$ cat config.mk
export PLATFORM = asap7
export DESIGN_NAME = lfa_adc_reader
export DESIGN_NICKNAME = d
export VERILOG_FILES = /design/src/rtl/lfa_pkg.sv /design/src/rtl/adc_spi_frame.sv /design/src/rtl/lfa_adc_reader.sv
export SDC_FILE = /design/constraint.sdc
export NUM_CORES = 1
export LEC_CHECK = 0
export ABC_AREA = 1
export BUFFER_PORTS_ARGS = -buffer_cell BUFx2_ASAP7_75t_R
export CAP_MARGIN = 20
export CORE_AREA = 1.2 1.2 10.3 10.5
export CORNER = BC
export CTS_CLUSTER_DIAMETER = 25
export CTS_CLUSTER_SIZE = 12
export DETAILED_ROUTE_END_ITERATION = 6
export DIE_AREA = 0 0 11.5 11.7
export GPL_TIMING_DRIVEN = 0
export PLACE_DENSITY = 0.69
export SYNTH_ARGS = -nofsm -noshare
export SYNTH_HDL_FRONTEND = slang
export SYNTH_SLANG_ARGS = --single-unit
$ cat constraint.sdc
# times in ps, capacitances in fF
create_clock -name clk_3125KHz -period 190 [get_ports clk_3125KHz]
set_input_delay 9.5 -clock clk_3125KHz [delete_from_list [all_inputs] [get_ports clk_3125KHz]]
set_output_delay 9.5 -clock clk_3125KHz [all_outputs]
set_load 1 [all_outputs]
$ cat src/rtl/lfa_pkg.sv
// Shared types and constants for the LFA sensor ADC reader.
package lfa_pkg;

  localparam int FRAME_PHASES = 32;
  localparam int ADC_BITS     = 12;
  localparam int PHASE_W      = $clog2(FRAME_PHASES);

  typedef enum logic [1:0] {SLOT_L, SLOT_M, SLOT_R} slot_e;
  typedef enum logic [1:0] {IDLE, GAP, FRAME} state_e;

  function automatic slot_e next_slot(input slot_e s);
    case (s)
      SLOT_L:  return SLOT_M;
      SLOT_M:  return SLOT_R;
      default: return SLOT_L;
    endcase
  endfunction

endpackage

$ cat src/rtl/adc_spi_frame.sv
// One ADC128S022-style SPI frame: phase counter, SCK/DIN generation and serial capture.
module adc_spi_frame
  import lfa_pkg::*;
(
  input  logic                clk_3125KHz,
  input  logic                reset,
  input  logic                active,
  input  logic [2:0]          addr,
  input  logic                adc_dout,
  output logic                adc_sck,
  output logic                adc_din,
  output logic                last_phase,
  output logic [ADC_BITS-1:0] result
);

  logic [PHASE_W-1:0]  phase_p0;
  logic [ADC_BITS-2:0] shift_p0;
  logic [3:0]          bit_idx;

  always_ff @(posedge clk_3125KHz) begin
    if (reset || !active) phase_p0 <= '0;
    else                  phase_p0 <= phase_p0 + 1'b1;
  end

  // The four leading bits simply fall off the top of the shifter.
  always_ff @(posedge clk_3125KHz) begin
    if (active && phase_p0[0]) shift_p0 <= {shift_p0[ADC_BITS-3:0], adc_dout};
  end

  assign bit_idx    = phase_p0[PHASE_W-1:1];
  assign adc_sck    = active ? phase_p0[0] : 1'b1;
  assign last_phase = active && (phase_p0 == PHASE_W'(FRAME_PHASES - 1));
  // The LSB is sampled on the same edge that consumes the result.
  assign result     = {shift_p0, adc_dout};

  always_comb begin
    adc_din = 1'b0;
    if (active) begin
      case (bit_idx)
        4'd2:    adc_din = addr[2];
        4'd3:    adc_din = addr[1];
        4'd4:    adc_din = addr[0];
        default: adc_din = 1'b0;
      endcase
    end
  end

endmodule

$ cat src/rtl/lfa_adc_reader.sv
// Round-robin left/middle/right ADC reader for the LFA sensor bus.
// Define LFA_AVG_EN to output the two-sample average per slot instead of the raw result.
module lfa_adc_reader
  import lfa_pkg::*;
#(
  parameter logic [2:0] CH_LEFT    = 3'd0,
  parameter logic [2:0] CH_MIDDLE  = 3'd1,
  parameter logic [2:0] CH_RIGHT   = 3'd2,
  parameter int         GAP_CYCLES = 2
) (
  input  logic                clk_3125KHz,
  input  logic                reset,
  input  logic                enable,
  input  logic                adc_dout,
  output logic                adc_cs_n,
  output logic                adc_sck,
  output logic                adc_din,
  output logic [ADC_BITS-1:0] left,
  output logic [ADC_BITS-1:0] middle,
  output logic [ADC_BITS-1:0] right,
  output logic                data_valid
);

  localparam int GAP_W = (GAP_CYCLES > 1) ? $clog2(GAP_CYCLES) : 1;

  state_e              state, state_nxt;
  slot_e               slot;
  logic                priming;
  logic [GAP_W-1:0]    gap_cnt;
  logic                gap_done;
  logic                frame_active;
  logic                last_phase;
  logic                write_en;
  logic [2:0]          addr;
  logic [ADC_BITS-1:0] result;
  logic [ADC_BITS-1:0] slot_value;

  function automatic logic [2:0] chan_of(input slot_e s);
    case (s)
      SLOT_L:  return CH_LEFT;
      SLOT_M:  return CH_MIDDLE;
      default: return CH_RIGHT;
    endcase
  endfunction

  assign frame_active = (state == FRAME);
  assign adc_cs_n     = !frame_active;
  assign gap_done     = (gap_cnt == GAP_W'(GAP_CYCLES - 1));
  assign write_en     = last_phase && !priming;
  // The ADC returns the channel addressed in the previous frame.
  assign addr         = priming ? CH_LEFT : chan_of(next_slot(slot));

  always_ff @(posedge clk_3125KHz) begin
    if (reset) state <= IDLE;
    else       state <= state_nxt;
  end

  always_comb begin
    state_nxt = state;
    case (state)
      IDLE:    if (enable) state_nxt = FRAME;
      FRAME:   if (last_phase) state_nxt = GAP;
      GAP:     if (gap_done) state_nxt = enable ? FRAME : IDLE;
      default: state_nxt = IDLE;
    endcase
  end

  always_ff @(posedge clk_3125KHz) begin
    if (reset || state != GAP) gap_cnt <= '0;
    else                       gap_cnt <= gap_cnt + 1'b1;
  end

  always_ff @(posedge clk_3125KHz) begin
    if (reset || state == IDLE) begin
      slot    <= SLOT_L;
      priming <= 1'b1;
    end else if (last_phase) begin
      if (priming) priming <= 1'b0;
      else         slot    <= next_slot(slot);
    end
  end

  adc_spi_frame u_frame (
    .clk_3125KHz (clk_3125KHz),
    .reset       (reset),
    .active      (frame_active),
    .addr        (addr),
    .adc_dout    (adc_dout),
    .adc_sck     (adc_sck),
    .adc_din     (adc_din),
    .last_phase  (last_phase),
    .result      (result)
  );

`ifdef LFA_AVG_EN
  logic [ADC_BITS-1:0] prev_p0 [3];
  logic [2:0]          have_prev;

  function automatic logic [ADC_BITS-1:0] avg2(input logic [ADC_BITS-1:0] a,
                                               input logic [ADC_BITS-1:0] b);
    logic [ADC_BITS:0] sum;
    sum = {1'b0, a} + {1'b0, b};
    return sum[ADC_BITS:1];
  endfunction

  always_ff @(posedge clk_3125KHz) begin
    if (reset)         have_prev       <= '0;
    else if (write_en) have_prev[slot] <= 1'b1;
  end

  always_ff @(posedge clk_3125KHz) begin
    if (write_en) prev_p0[slot] <= result;
  end

  assign slot_value = have_prev[slot] ? avg2(prev_p0[slot], result) : result;
`else
  assign slot_value = result;
`endif

  always_ff @(posedge clk_3125KHz) begin
    if (reset) begin
      left       <= '0;
      middle     <= '0;
      right      <= '0;
      data_valid <= 1'b0;
    end else begin
      data_valid <= write_en && (slot == SLOT_R);
      if (write_en) begin
        case (slot)
          SLOT_L:  left   <= slot_value;
          SLOT_M:  middle <= slot_value;
          default: right  <= slot_value;
        endcase
      end
    end
  end

endmodule

Yosys cells after proc, flatten, opt, wreduce, memory -nomap -nowiden
Cells that the tools add are included.

word-level totals
  register bits after elaboration = 59
  input bits = 4

operators by class
  $add $sub $neg = 2
  equal/unequal tests = 13
  muxes and demuxes = 11
  bitwise operators = 2
  reductions and logical operators = 18

operators with widths
  cell                   number
  $eq A4 B2 Y1 const B   2
  $mux W2                4
  $pmux W2 S2            2
  $reduce_and A2 Y1      4
  $eq A2 B1 Y1 const B   3
  $logic_not A2 Y1       3
  $ne A2 B2 Y1 const B   3
  $pmux W2 S3            1
  $add A5 B1 Y5 const B  1
  $eq A5 B5 Y1 const B   1
  $eq A2 B2 Y1 const B   2
  $eq A4 B3 Y1 const B   1
  $logic_and A1 B1 Y1    4
  $logic_or A1 B1 Y1     3
  $mux W3                1
  $pmux W1 S3            1
  $reduce_and A3 Y1      1
  $logic_not A1 Y1       2
  $mux W1                2
  $ne A2 B1 Y1 const B   1
  $not A1 Y1             2
  $reduce_or A2 Y1       1
  $add A1 B1 Y1 const B  1

Longest topological paths before layout
Gate-level depths: netlist (run 1).

  depth in word-level cells = 7
  depth in mapped cells = 8

By module
From an unflattened synthesis (run 1), not the netlist that was laid out.

unflattened totals
  cells, all modules = 323
  area, all modules = 41.801 um^2

modules (own cells, without submodules)
  module          times used  cells each  area an instance (um^2)
  lfa_adc_reader  1           238         31.172
  adc_spi_frame   1           85          10.629

Worst setup path after synthesis (run 1)
No wires, ideal clock.

  path kind = register -> register
  from = register state[0]
  to = register left[2]
  setup time = 15.4 ps
  arrival time = 164.5 ps
  required time = 174.6 ps
  path slack = 10.1 ps
  cell stages (with the launch flop) = 8
  clock period less this slack = 179.9 ps
  path through = DFFHQNx1 > INVx3 > NOR2x2 > NAND2x2 > NOR3x2 > BUFx6f > AND2x2 > NOR2x2

on the way
  cells in the longest elaborated chain, start to end = 4

ends and longest elaborated chain
  item                         RTL line               RTL
  from (decl)                  lfa_adc_reader.sv:26   state_e state, state_nxt;
  from (signal assigned)       lfa_adc_reader.sv:55   else state <= state_nxt;
  $eq A2 B2 Y1                 lfa_adc_reader.sv:46   assign frame_active = (state == FRAME);
  $logic_and A1 B1 Y1          adc_spi_frame.sv:32    assign last_phase = active && (phase_p0 == PHASE_W'(FRAME_PHASES - 1));
  $logic_and A1 B1 Y1          lfa_adc_reader.sv:49   assign write_en = last_phase && !priming;
  $reduce_and A2 Y1 (no line)  -
  to (signal assigned)         lfa_adc_reader.sv:130  SLOT_L: left <= slot_value;
  to (decl)                    lfa_adc_reader.sv:18   output logic [ADC_BITS-1:0] left,

No other way between the ends.
A chain may end at the register's enable or synchronous reset.

Worst setup path in the final report (run 1)
  from = register state[0]
  to = output adc_din

on the way
  cells in the longest elaborated chain, start to end = 2

ends and longest elaborated chain
  item          RTL line              RTL
  $eq A2 B2 Y1  lfa_adc_reader.sv:46
  $mux W1       adc_spi_frame.sv:38   if (active) begin
  to (decl)     lfa_adc_reader.sv:17  output logic adc_din,

No other way between the ends.

==> out/results.tsv, run 1 <==
stage	metric	value	unit
run_status	status	completed	
routing	ant_nets	0	
sta	fin_crit_sh	98.0	%
sta	slew_headroom	83.0	%
global_routing	grt_use_total	5.97	%
layout	layout.nets	379	
global_routing	grt_remaining_overflow	0	
worst_setup_path	worstPathArrival	177	ps
cts	numCtsBuffers	9	
worst_setup_path	path_max_fanout	4	
die	die-area	135	um^2
sta	fmax	5.37	GHz
worst_setup_path	crit_end	adc_din	
synthesis	synth_area_per_cell	0.129	um^2
synthesis	ys_seq_area_share	42.9	%
routing	wirelength	611	um
sta	hold_violations	0	
power	powerDensity	22900	nW/um^2
synthesis	syn-instance-count	310	
global_routing	m2_usage	14.3	%
worst_setup_path	r2r-end	right[9]	
layout	n_antenna_cell	0	
die	io_pins	44	
cts	cts_tree	built	
worst_setup_path	required	181	ps
die	die_x	11.5	um
global_routing	grt_pass1_vias	2360	
worst_setup_path	path_class	flip-flop to output port	
cts	htree_num_levels	3	
min_path	worstHoldStart	adc_dout	
worst_setup_path	endpoint_kind	output port	
sta	slew_violations	0	
global_routing	grt_busiest_layer	M2	
cts	clk_path_buf_depth	2	
routing	wl_per_cell	1.37	um
routing	vias	2375	
synthesis	synth_nets	314	
synthesis	syn_area	40.1	um^2
placed_design	globalplace.congestion	0.535	
routing	dr.pass1.iters	3	
sta	fin_hold_ws	4.44	ps
placed_design	numPortBuffers	43	
sta	fin_crit	186	ps
global_routing	grt_pass1_wl	1030	um
power	peakVddDrop	0.00630	V
worst_setup_path	reg2reg_from	state[0]	
worst_setup_path	regToRegSetupSlack	7	ps
cts	clk_pin_slew_worst_paths	24	ps
sta	clock_skew	3.69	ps
synthesis	yosys_register_bits	59	
global_routing	use_m4	1.93	%
placed_design	dpl.hpwl	483	um
sta	tightest_slew	54.5	ps
die	initial_core_util	49.9	%
global_routing	grtUsagem3	10.4	%
min_path	hp-class	input port to flip-flop	
die	coreArea	80.4	um^2
cts	cts_root_buffer	BUFx2	
routing	drt_iter0_drc	47	
sta	setup_viol	0	
die	rows	33	
die	dieHeight	11.7	um
synthesis	yosys_warnings	1	
placed_design	dp_cells	419	
power	power.leakage	31.8	nW
layout	drive_above_1_share	38.2	%
sta	rsz0062_at_grt	yes	
run	cap_violations	0	
routing	drt-vias-per-instance	5.33	
layout	stdcell_count	446	
layout	syn2layout_area_growth	21.5	%
global_routing	grt_max_degree	12	
worst_setup_path	startpoint_type	flip-flop	
routing	post-route-drc-count	0	
worst_setup_path	r2r_cells	8	
cts	clk_latency	45	ps
synthesis	ys_types	24	
worst_setup_path	startpoint	state[0]	
cts	numClockSinks	59	
## cell type report
cell class | instances | area, um^2
plain buffers | 12 | 1.37
clock buffers | 15 | 2.43
clock inverters | 1 | 0.117
fillers | 462 | 31.6
inverters | 63 | 2.83
multi-input cells | 176 | 18.7
flip-flops and latches | 59 | 17.2
well taps | 66 | 1.92
repair buffers | 54 | 4.08
## registers in the layout (all words and copies together), names as in the netlist
| register | cells |
|---|---|
| middle | 12 |
| slot | 2 |
| u_frame.shift_p0 | 11 |
| left | 12 |
| data_valid | 1 |
| state | 2 |
| u_frame.phase_p0 | 5 |
| right | 12 |
| gap_cnt | 1 |
| priming | 1 |
## repair_timing
item / 4_1_cts / 5_1_grt
gates cloned: 0 / 0
hold endpoints to repair: 5 / 1
gates resized for setup: 2 / 3
setup buffers: 3 / 2
pin swaps: 2 / 1
hold buffers: 5 / 1
endpoints found under the setup margin: 7 / 27
## through the flow
stage,instance area (um^2),setup TNS (ps),setup WS (ps),total power [mW],util (%)
after global placement,45.2,-10.9,-1.63,0.602,56.2
after global routing,48.7,-10.2,-4.50,1.15,60.6
after floorplan,40.1,0,10.1,0.589,-
after CTS,48.4,0,0.155,1.12,60.3
final,48.7,0,3.75,1.12,60.6
after detailed placement,45.2,-17.3,-1.86,0.602,56.2
## routing by layer
metal	share of wire [%]	routed length, um
M6	0	0
M3	42	258
M5	4.4	27
M2	47	287
M4	6.2	38
M7	0	0
## layout by cell type (no fill, tap or decap), types with 2 or more instances in the layout
| cell type | instances |
|---|---|
| AND2x2 | 24 |
| AND3x1 | 7 |
| AO21x1 | 13 |
| BUFx2 | 61 |
| BUFx24 | 3 |
| BUFx3 | 6 |
| BUFx4f | 2 |
| BUFx6f | 7 |
| DFFHQNx1 | 56 |
| DFFHQNx2 | 3 |
| INVx1 | 60 |
| INVx3 | 2 |
| NAND2x1 | 9 |
| NAND3x2 | 2 |
| NOR2x1 | 52 |
| NOR2x2 | 17 |
| NOR3x2 | 3 |
| OA211x2 | 2 |
| OA21x2 | 7 |
| OAI21x1 | 36 |
## critical path, cell delays in order, from the launching register on
cell	delay, ps
DFFHQNx1	51
INVx3	12
NOR2x2	10
NAND2x2	11
NOR2x1	7
OA211x2	27
BUFx3	13
## how the worst min path moves through the flow
| stage | endpoint | slack, ps | cells after the start |
|---|---|---|---|
| floorplan | u_frame.phase_p0[0] | 6 | 1 |
| global placement | u_frame.phase_p0[0] | 20 | 2 |
| detailed placement | u_frame.phase_p0[0] | 20 | 2 |
| CTS | state[1] | 0.2 | 3 |
| global route | u_frame.shift_p0[0] | 3 | 5 |
| finish | u_frame.shift_p0[0] | 4 | 5 |
## cells in the mapped netlist
| cell type | count | share of area [%] |
|---|---|---|
| INVx1 | 60 | 6.5 |
| DFFHQNx1 | 59 | 43 |
| NOR2x1 | 52 | 11 |
| OAI21x1 | 36 | 10 |
| AND2x2 | 24 | 5.2 |
| NOR2x2 | 17 | 6.2 |
| AO21x1 | 13 | 2.8 |
| NAND2x1 | 9 | 2.0 |
| AND3x1 | 7 | 1.5 |
| OA21x2 | 7 | 1.8 |
| BUFx6f | 5 | 1.8 |
| BUFx2 | 4 | 0.73 |
| NOR3x2 | 3 | 2.2 |
| INVx3 | 2 | 0.36 |
| NAND3x2 | 2 | 1.5 |
| OA211x2 | 2 | 0.58 |
| AND4x1 | 1 | 0.25 |
| AOI21x1 | 1 | 0.29 |
| BUFx3 | 1 | 0.22 |
| BUFx4f | 1 | 0.29 |
| BUFx5 | 1 | 0.29 |
| INVx2 | 1 | 0.15 |
| NAND2x2 | 1 | 0.36 |
| OR2x2 | 1 | 0.22 |
## where the power goes
group | switching, mW | total (mW) | internal, mW
clock network | 0.191 | 0.528 | 0.337
logic | 0.0416 | 0.0729 | 0.0312
registers | 0.0215 | 0.516 | 0.494
total | 0.254 | 1.12 | 0.862
## cells by family after synthesis
group                  Yosys count  share of synthesized area (%)
flip-flops                      59                           42.9
AND/OR/NAND/NOR                117                           30.7
buffers and inverters           75                           10.4
AO/OA/AOI/OAI                   59                           16.0
Power figures use the tool's default switching activity.
==> run 2: changes to the inputs <==
--- a/config.mk
+++ b/config.mk
@@ -8,12 +8,12 @@
 export ABC_AREA = 1
 export BUFFER_PORTS_ARGS = -buffer_cell BUFx2_ASAP7_75t_R
 export CAP_MARGIN = 20
-export CORE_AREA = 1.2 1.2 10.3 10.5
+export CORE_AREA = 1.2 1.2 14 7.9
 export CORNER = BC
 export CTS_CLUSTER_DIAMETER = 25
 export CTS_CLUSTER_SIZE = 12
 export DETAILED_ROUTE_END_ITERATION = 6
-export DIE_AREA = 0 0 11.5 11.7
+export DIE_AREA = 0 0 15.2 9.1
 export GPL_TIMING_DRIVEN = 0
 export PLACE_DENSITY = 0.69
 export SYNTH_ARGS = -nofsm -noshare
==> constraint.sdc (replaced) <==
# times in ps, capacitances in fF
create_clock -name clk_3125KHz -period 190 [get_ports clk_3125KHz]
set_input_delay 9.5 -clock clk_3125KHz [delete_from_list [all_inputs] [get_ports clk_3125KHz]]
set_output_delay 9.5 -clock clk_3125KHz [all_outputs]
set_load 10 [all_outputs]
==> run 2 against run 1 <==
- clock power down 23%
- die area grew 2.8%
- utilization is 3.2 points lower
- maximum frequency is 0.22% lower
- combinational power grew 11%
- flip-flop and latch count stayed put
- non-clock buffer count down 1
- final area down 2.6%
- sequential share of layout area grew 1.0 points
- power decreased by 9.6%
- global-route usage is 0.62 points higher
- register-to-register slack is essentially flat
- critical endpoint unchanged
- highest routed layer unchanged
==> out/results.tsv, run 2 (synthesized netlist as in run 1, its figures left out) <==
stage	metric	value	unit	change
run_status	status	completed		
global_routing	use_m4	3.76	%	+1.8 points
die	die_x	15.2	um	+32%
worst_setup_path	worstPathArrival	177	ps	about the same
worst_setup_path	path_max_fanout	3		-1
sta	hold_violations	0		unchanged
routing	vias	2476		+4.3%
power	powerDensity	21300	nW/um^2	-7.2%
global_routing	grt_pass1_wl	1100	um	+6.1%
sta	slew_violations	0		unchanged
die	rows	24		-27%
layout	stdcell_count	426		-4.5%
global_routing	grt_pass1_vias	2237		-5.2%
layout	n_antenna_cell	0		unchanged
run	cap_violations	0		unchanged
worst_setup_path	endpoint_kind	output port		
global_routing	m2_usage	17.6	%	+3.3 points
layout	n_fill_cell	466		+0.87%
power	report.power.total	1.01	mW	-9.6%
sta	fin_setup_tns	0	ps	unchanged
power	intPower	0.773	mW	-10%
sta	tightest_slew	57.9	ps	+3.41 ps
die	io_pins	44		unchanged
placed_design	numPortBuffers	43		unchanged
sta	slew_headroom	81.9	%	-1.1 points
layout	final_core_util	57.5	%	-3.2 points
sta	fin_crit_sh	98.2	%	+0.22 points
die	initial_core_util	48.6	%	-1.3 points
layout	multi_input_area	18.7	um^2	unchanged
power	seqPwrFrac	51.6	%	+5.4 points
placed_design	place_area	44.6	um^2	-1.2%
worst_setup_path	cp_slowest_cell	DFFHQNx1		
worst_setup_path	critPathMaxStageDelay	45	ps	-6 ps
die	dieHeight	9.10	um	-22%
cts	clk_latency	45	ps	about the same
placed_design	dpl.hpwl	532	um	+10%
worst_setup_path	cp_cell_sequence	INVx3 -> NOR2x2 -> NAND2x2 -> NOR2x1 -> OA211x2 -> BUFx6f		
worst_setup_path	path_class	flip-flop to output port		
layout	syn2layout_area_growth	18.4	%	
sta	fmax	5.36	GHz	-0.22%
routing	drt_iter0_drc	13		-72%
placed_design	pre_cts_ws	-2.12	ps	-0.267 ps
die	coreArea	82.6	um^2	+2.8%
power	switching_power	0.237	mW	-6.8%
routing	post-route-drc-count	0		unchanged
routing	drt-vias-per-instance	5.81		+9.1%
min_path	hp-class	input port to flip-flop		
cts	numCtsBuffers	9		unchanged
cts	cts_root_buffer	BUFx4		
layout	largestRegisters	left: 12 flops, middle: 12 flops, right: 12 flops		
power	power.leakage	31.1	nW	-2.2%
layout	layout_commonest_cell	INVx1		
global_routing	grt_remaining_overflow	0		unchanged
power	peakVddDrop	0.00474	V	-25%
layout	drive_above_1_share	38.6	%	+0.47 points
layout	stdcell_area	47.5	um^2	-2.6%
placed_design	globalplace.congestion	0.561		+4.9%
cts	clk_path_buf_depth	2		unchanged
placed_design	dp_cells	401		-4.3%
sta	fin_hold_ws	3.81	ps	-0.625 ps
sta	fin_crit	187	ps	+0.416 ps
cts	numClockSinks	59		unchanged
layout	seq_area	17.3	um^2	+0.17%
routing	dr.pass1.iters	2		-1
global_routing	grt_use_total	6.59	%	+0.62 points
worst_setup_path	startpoint_type	flip-flop		
global_routing	grt_busiest_layer	M2		
cts	cts_tree	built		
power	p_sw_share	23.4	%	+0.69 points
sta	setup_ws	3.34	ps	-0.416 ps
sta	rsz0062_at_grt	yes		
sta	setup_viol	0		unchanged
global_routing	grtUsagem3	9.10	%	-1.3 points
layout	layout.nets	378		-0.26%
cts	htree_num_levels	3		unchanged
worst_setup_path	required	181	ps	about the same
cts	clk_pin_slew_worst_paths	14	ps	-10 ps
power	pwr-share-clk	40.4	%	-6.9 points
sta	clock_skew	2.50	ps	-1.19 ps
layout	layout_common_cells	INVx1 (59), DFFHQNx1 (54), BUFx2 (53)		
routing	wl_per_cell	1.61	um	+17%
routing	ant_nets	0		unchanged
power	pwr-share-comb	8.0	%	+1.5 points
global_routing	grt_max_degree	11		-1
die	die-area	138	um^2	+2.8%
routing	wirelength	685	um	+12%
==> run 2: changes by cell type in the layout (fill, tap and decap cells not counted), moves of 2 or more <==
cell,before,now
DFFHQNx1,56,54
BUFx12,1,3
BUFx4,0,9
BUFx24,3,0
BUFx2,61,53
DFFHQNx2,3,5
==> run 2: per-layer routing <==
metal | wire length (um) | vias up
M3 | 241 | 122
M7 | 0 | -
M1 | - | 1055
M4 | 70 | 26
M2 | 350 | 1273
M6 | 0 | 0
M5 | 22 | 0
==> run 2: final timing paths <==
kind	slack, ps	startpoint	to	depth (start not counted)
min reg2reg	47	left[11]	left[11]	3
min	4	enable	state[1]	3
max	3	state[0]	adc_din	6
max reg2reg	6	u_frame.phase_p0[0]	middle[4]	7
==> run 2: power by group through the flow <==
stage	clock network (mW)	logic, mW	registers, mW
2_1_floorplan	0	0.0653	0.531
6_report	0.408	0.0810	0.521
3_5_place_dp	0	0.0750	0.536
3_3_place_gp	0	0.0748	0.536
5_1_grt	0.427	0.0849	0.522
4_1_cts	0.413	0.0811	0.520
==> run 2: cell type report <==
cell class	count	area share [%]
multi-input combinational	176	39.4
tap	48	2.95
sequential	59	36.4
timing repair buffer	53	8.45
clock buffer	15	3.96
inverter	63	5.99
buffer	12	2.83
==> run 2: critical path: cells and delay by family (launching register included) <==
| family | cells | cell delay (ps) |
|---|---|---|
| AO/OA/AOI/OAI | 1 | 28 |
| buffers and inverters | 2 | 28 |
| flip-flops | 1 | 45 |
| AND/OR/NAND/NOR | 3 | 28 |
==> run 2: timing repair <==
item | 4_1_cts | 5_1_grt
hold endpoints to repair | 5 | 0
resized for setup | 5 | 4
setup buffers | 3 | 2
pin swaps | 1 | 2
setup endpoints to repair | 1 | 25
hold buffers | 5 | 0
cloned | 0 | 0
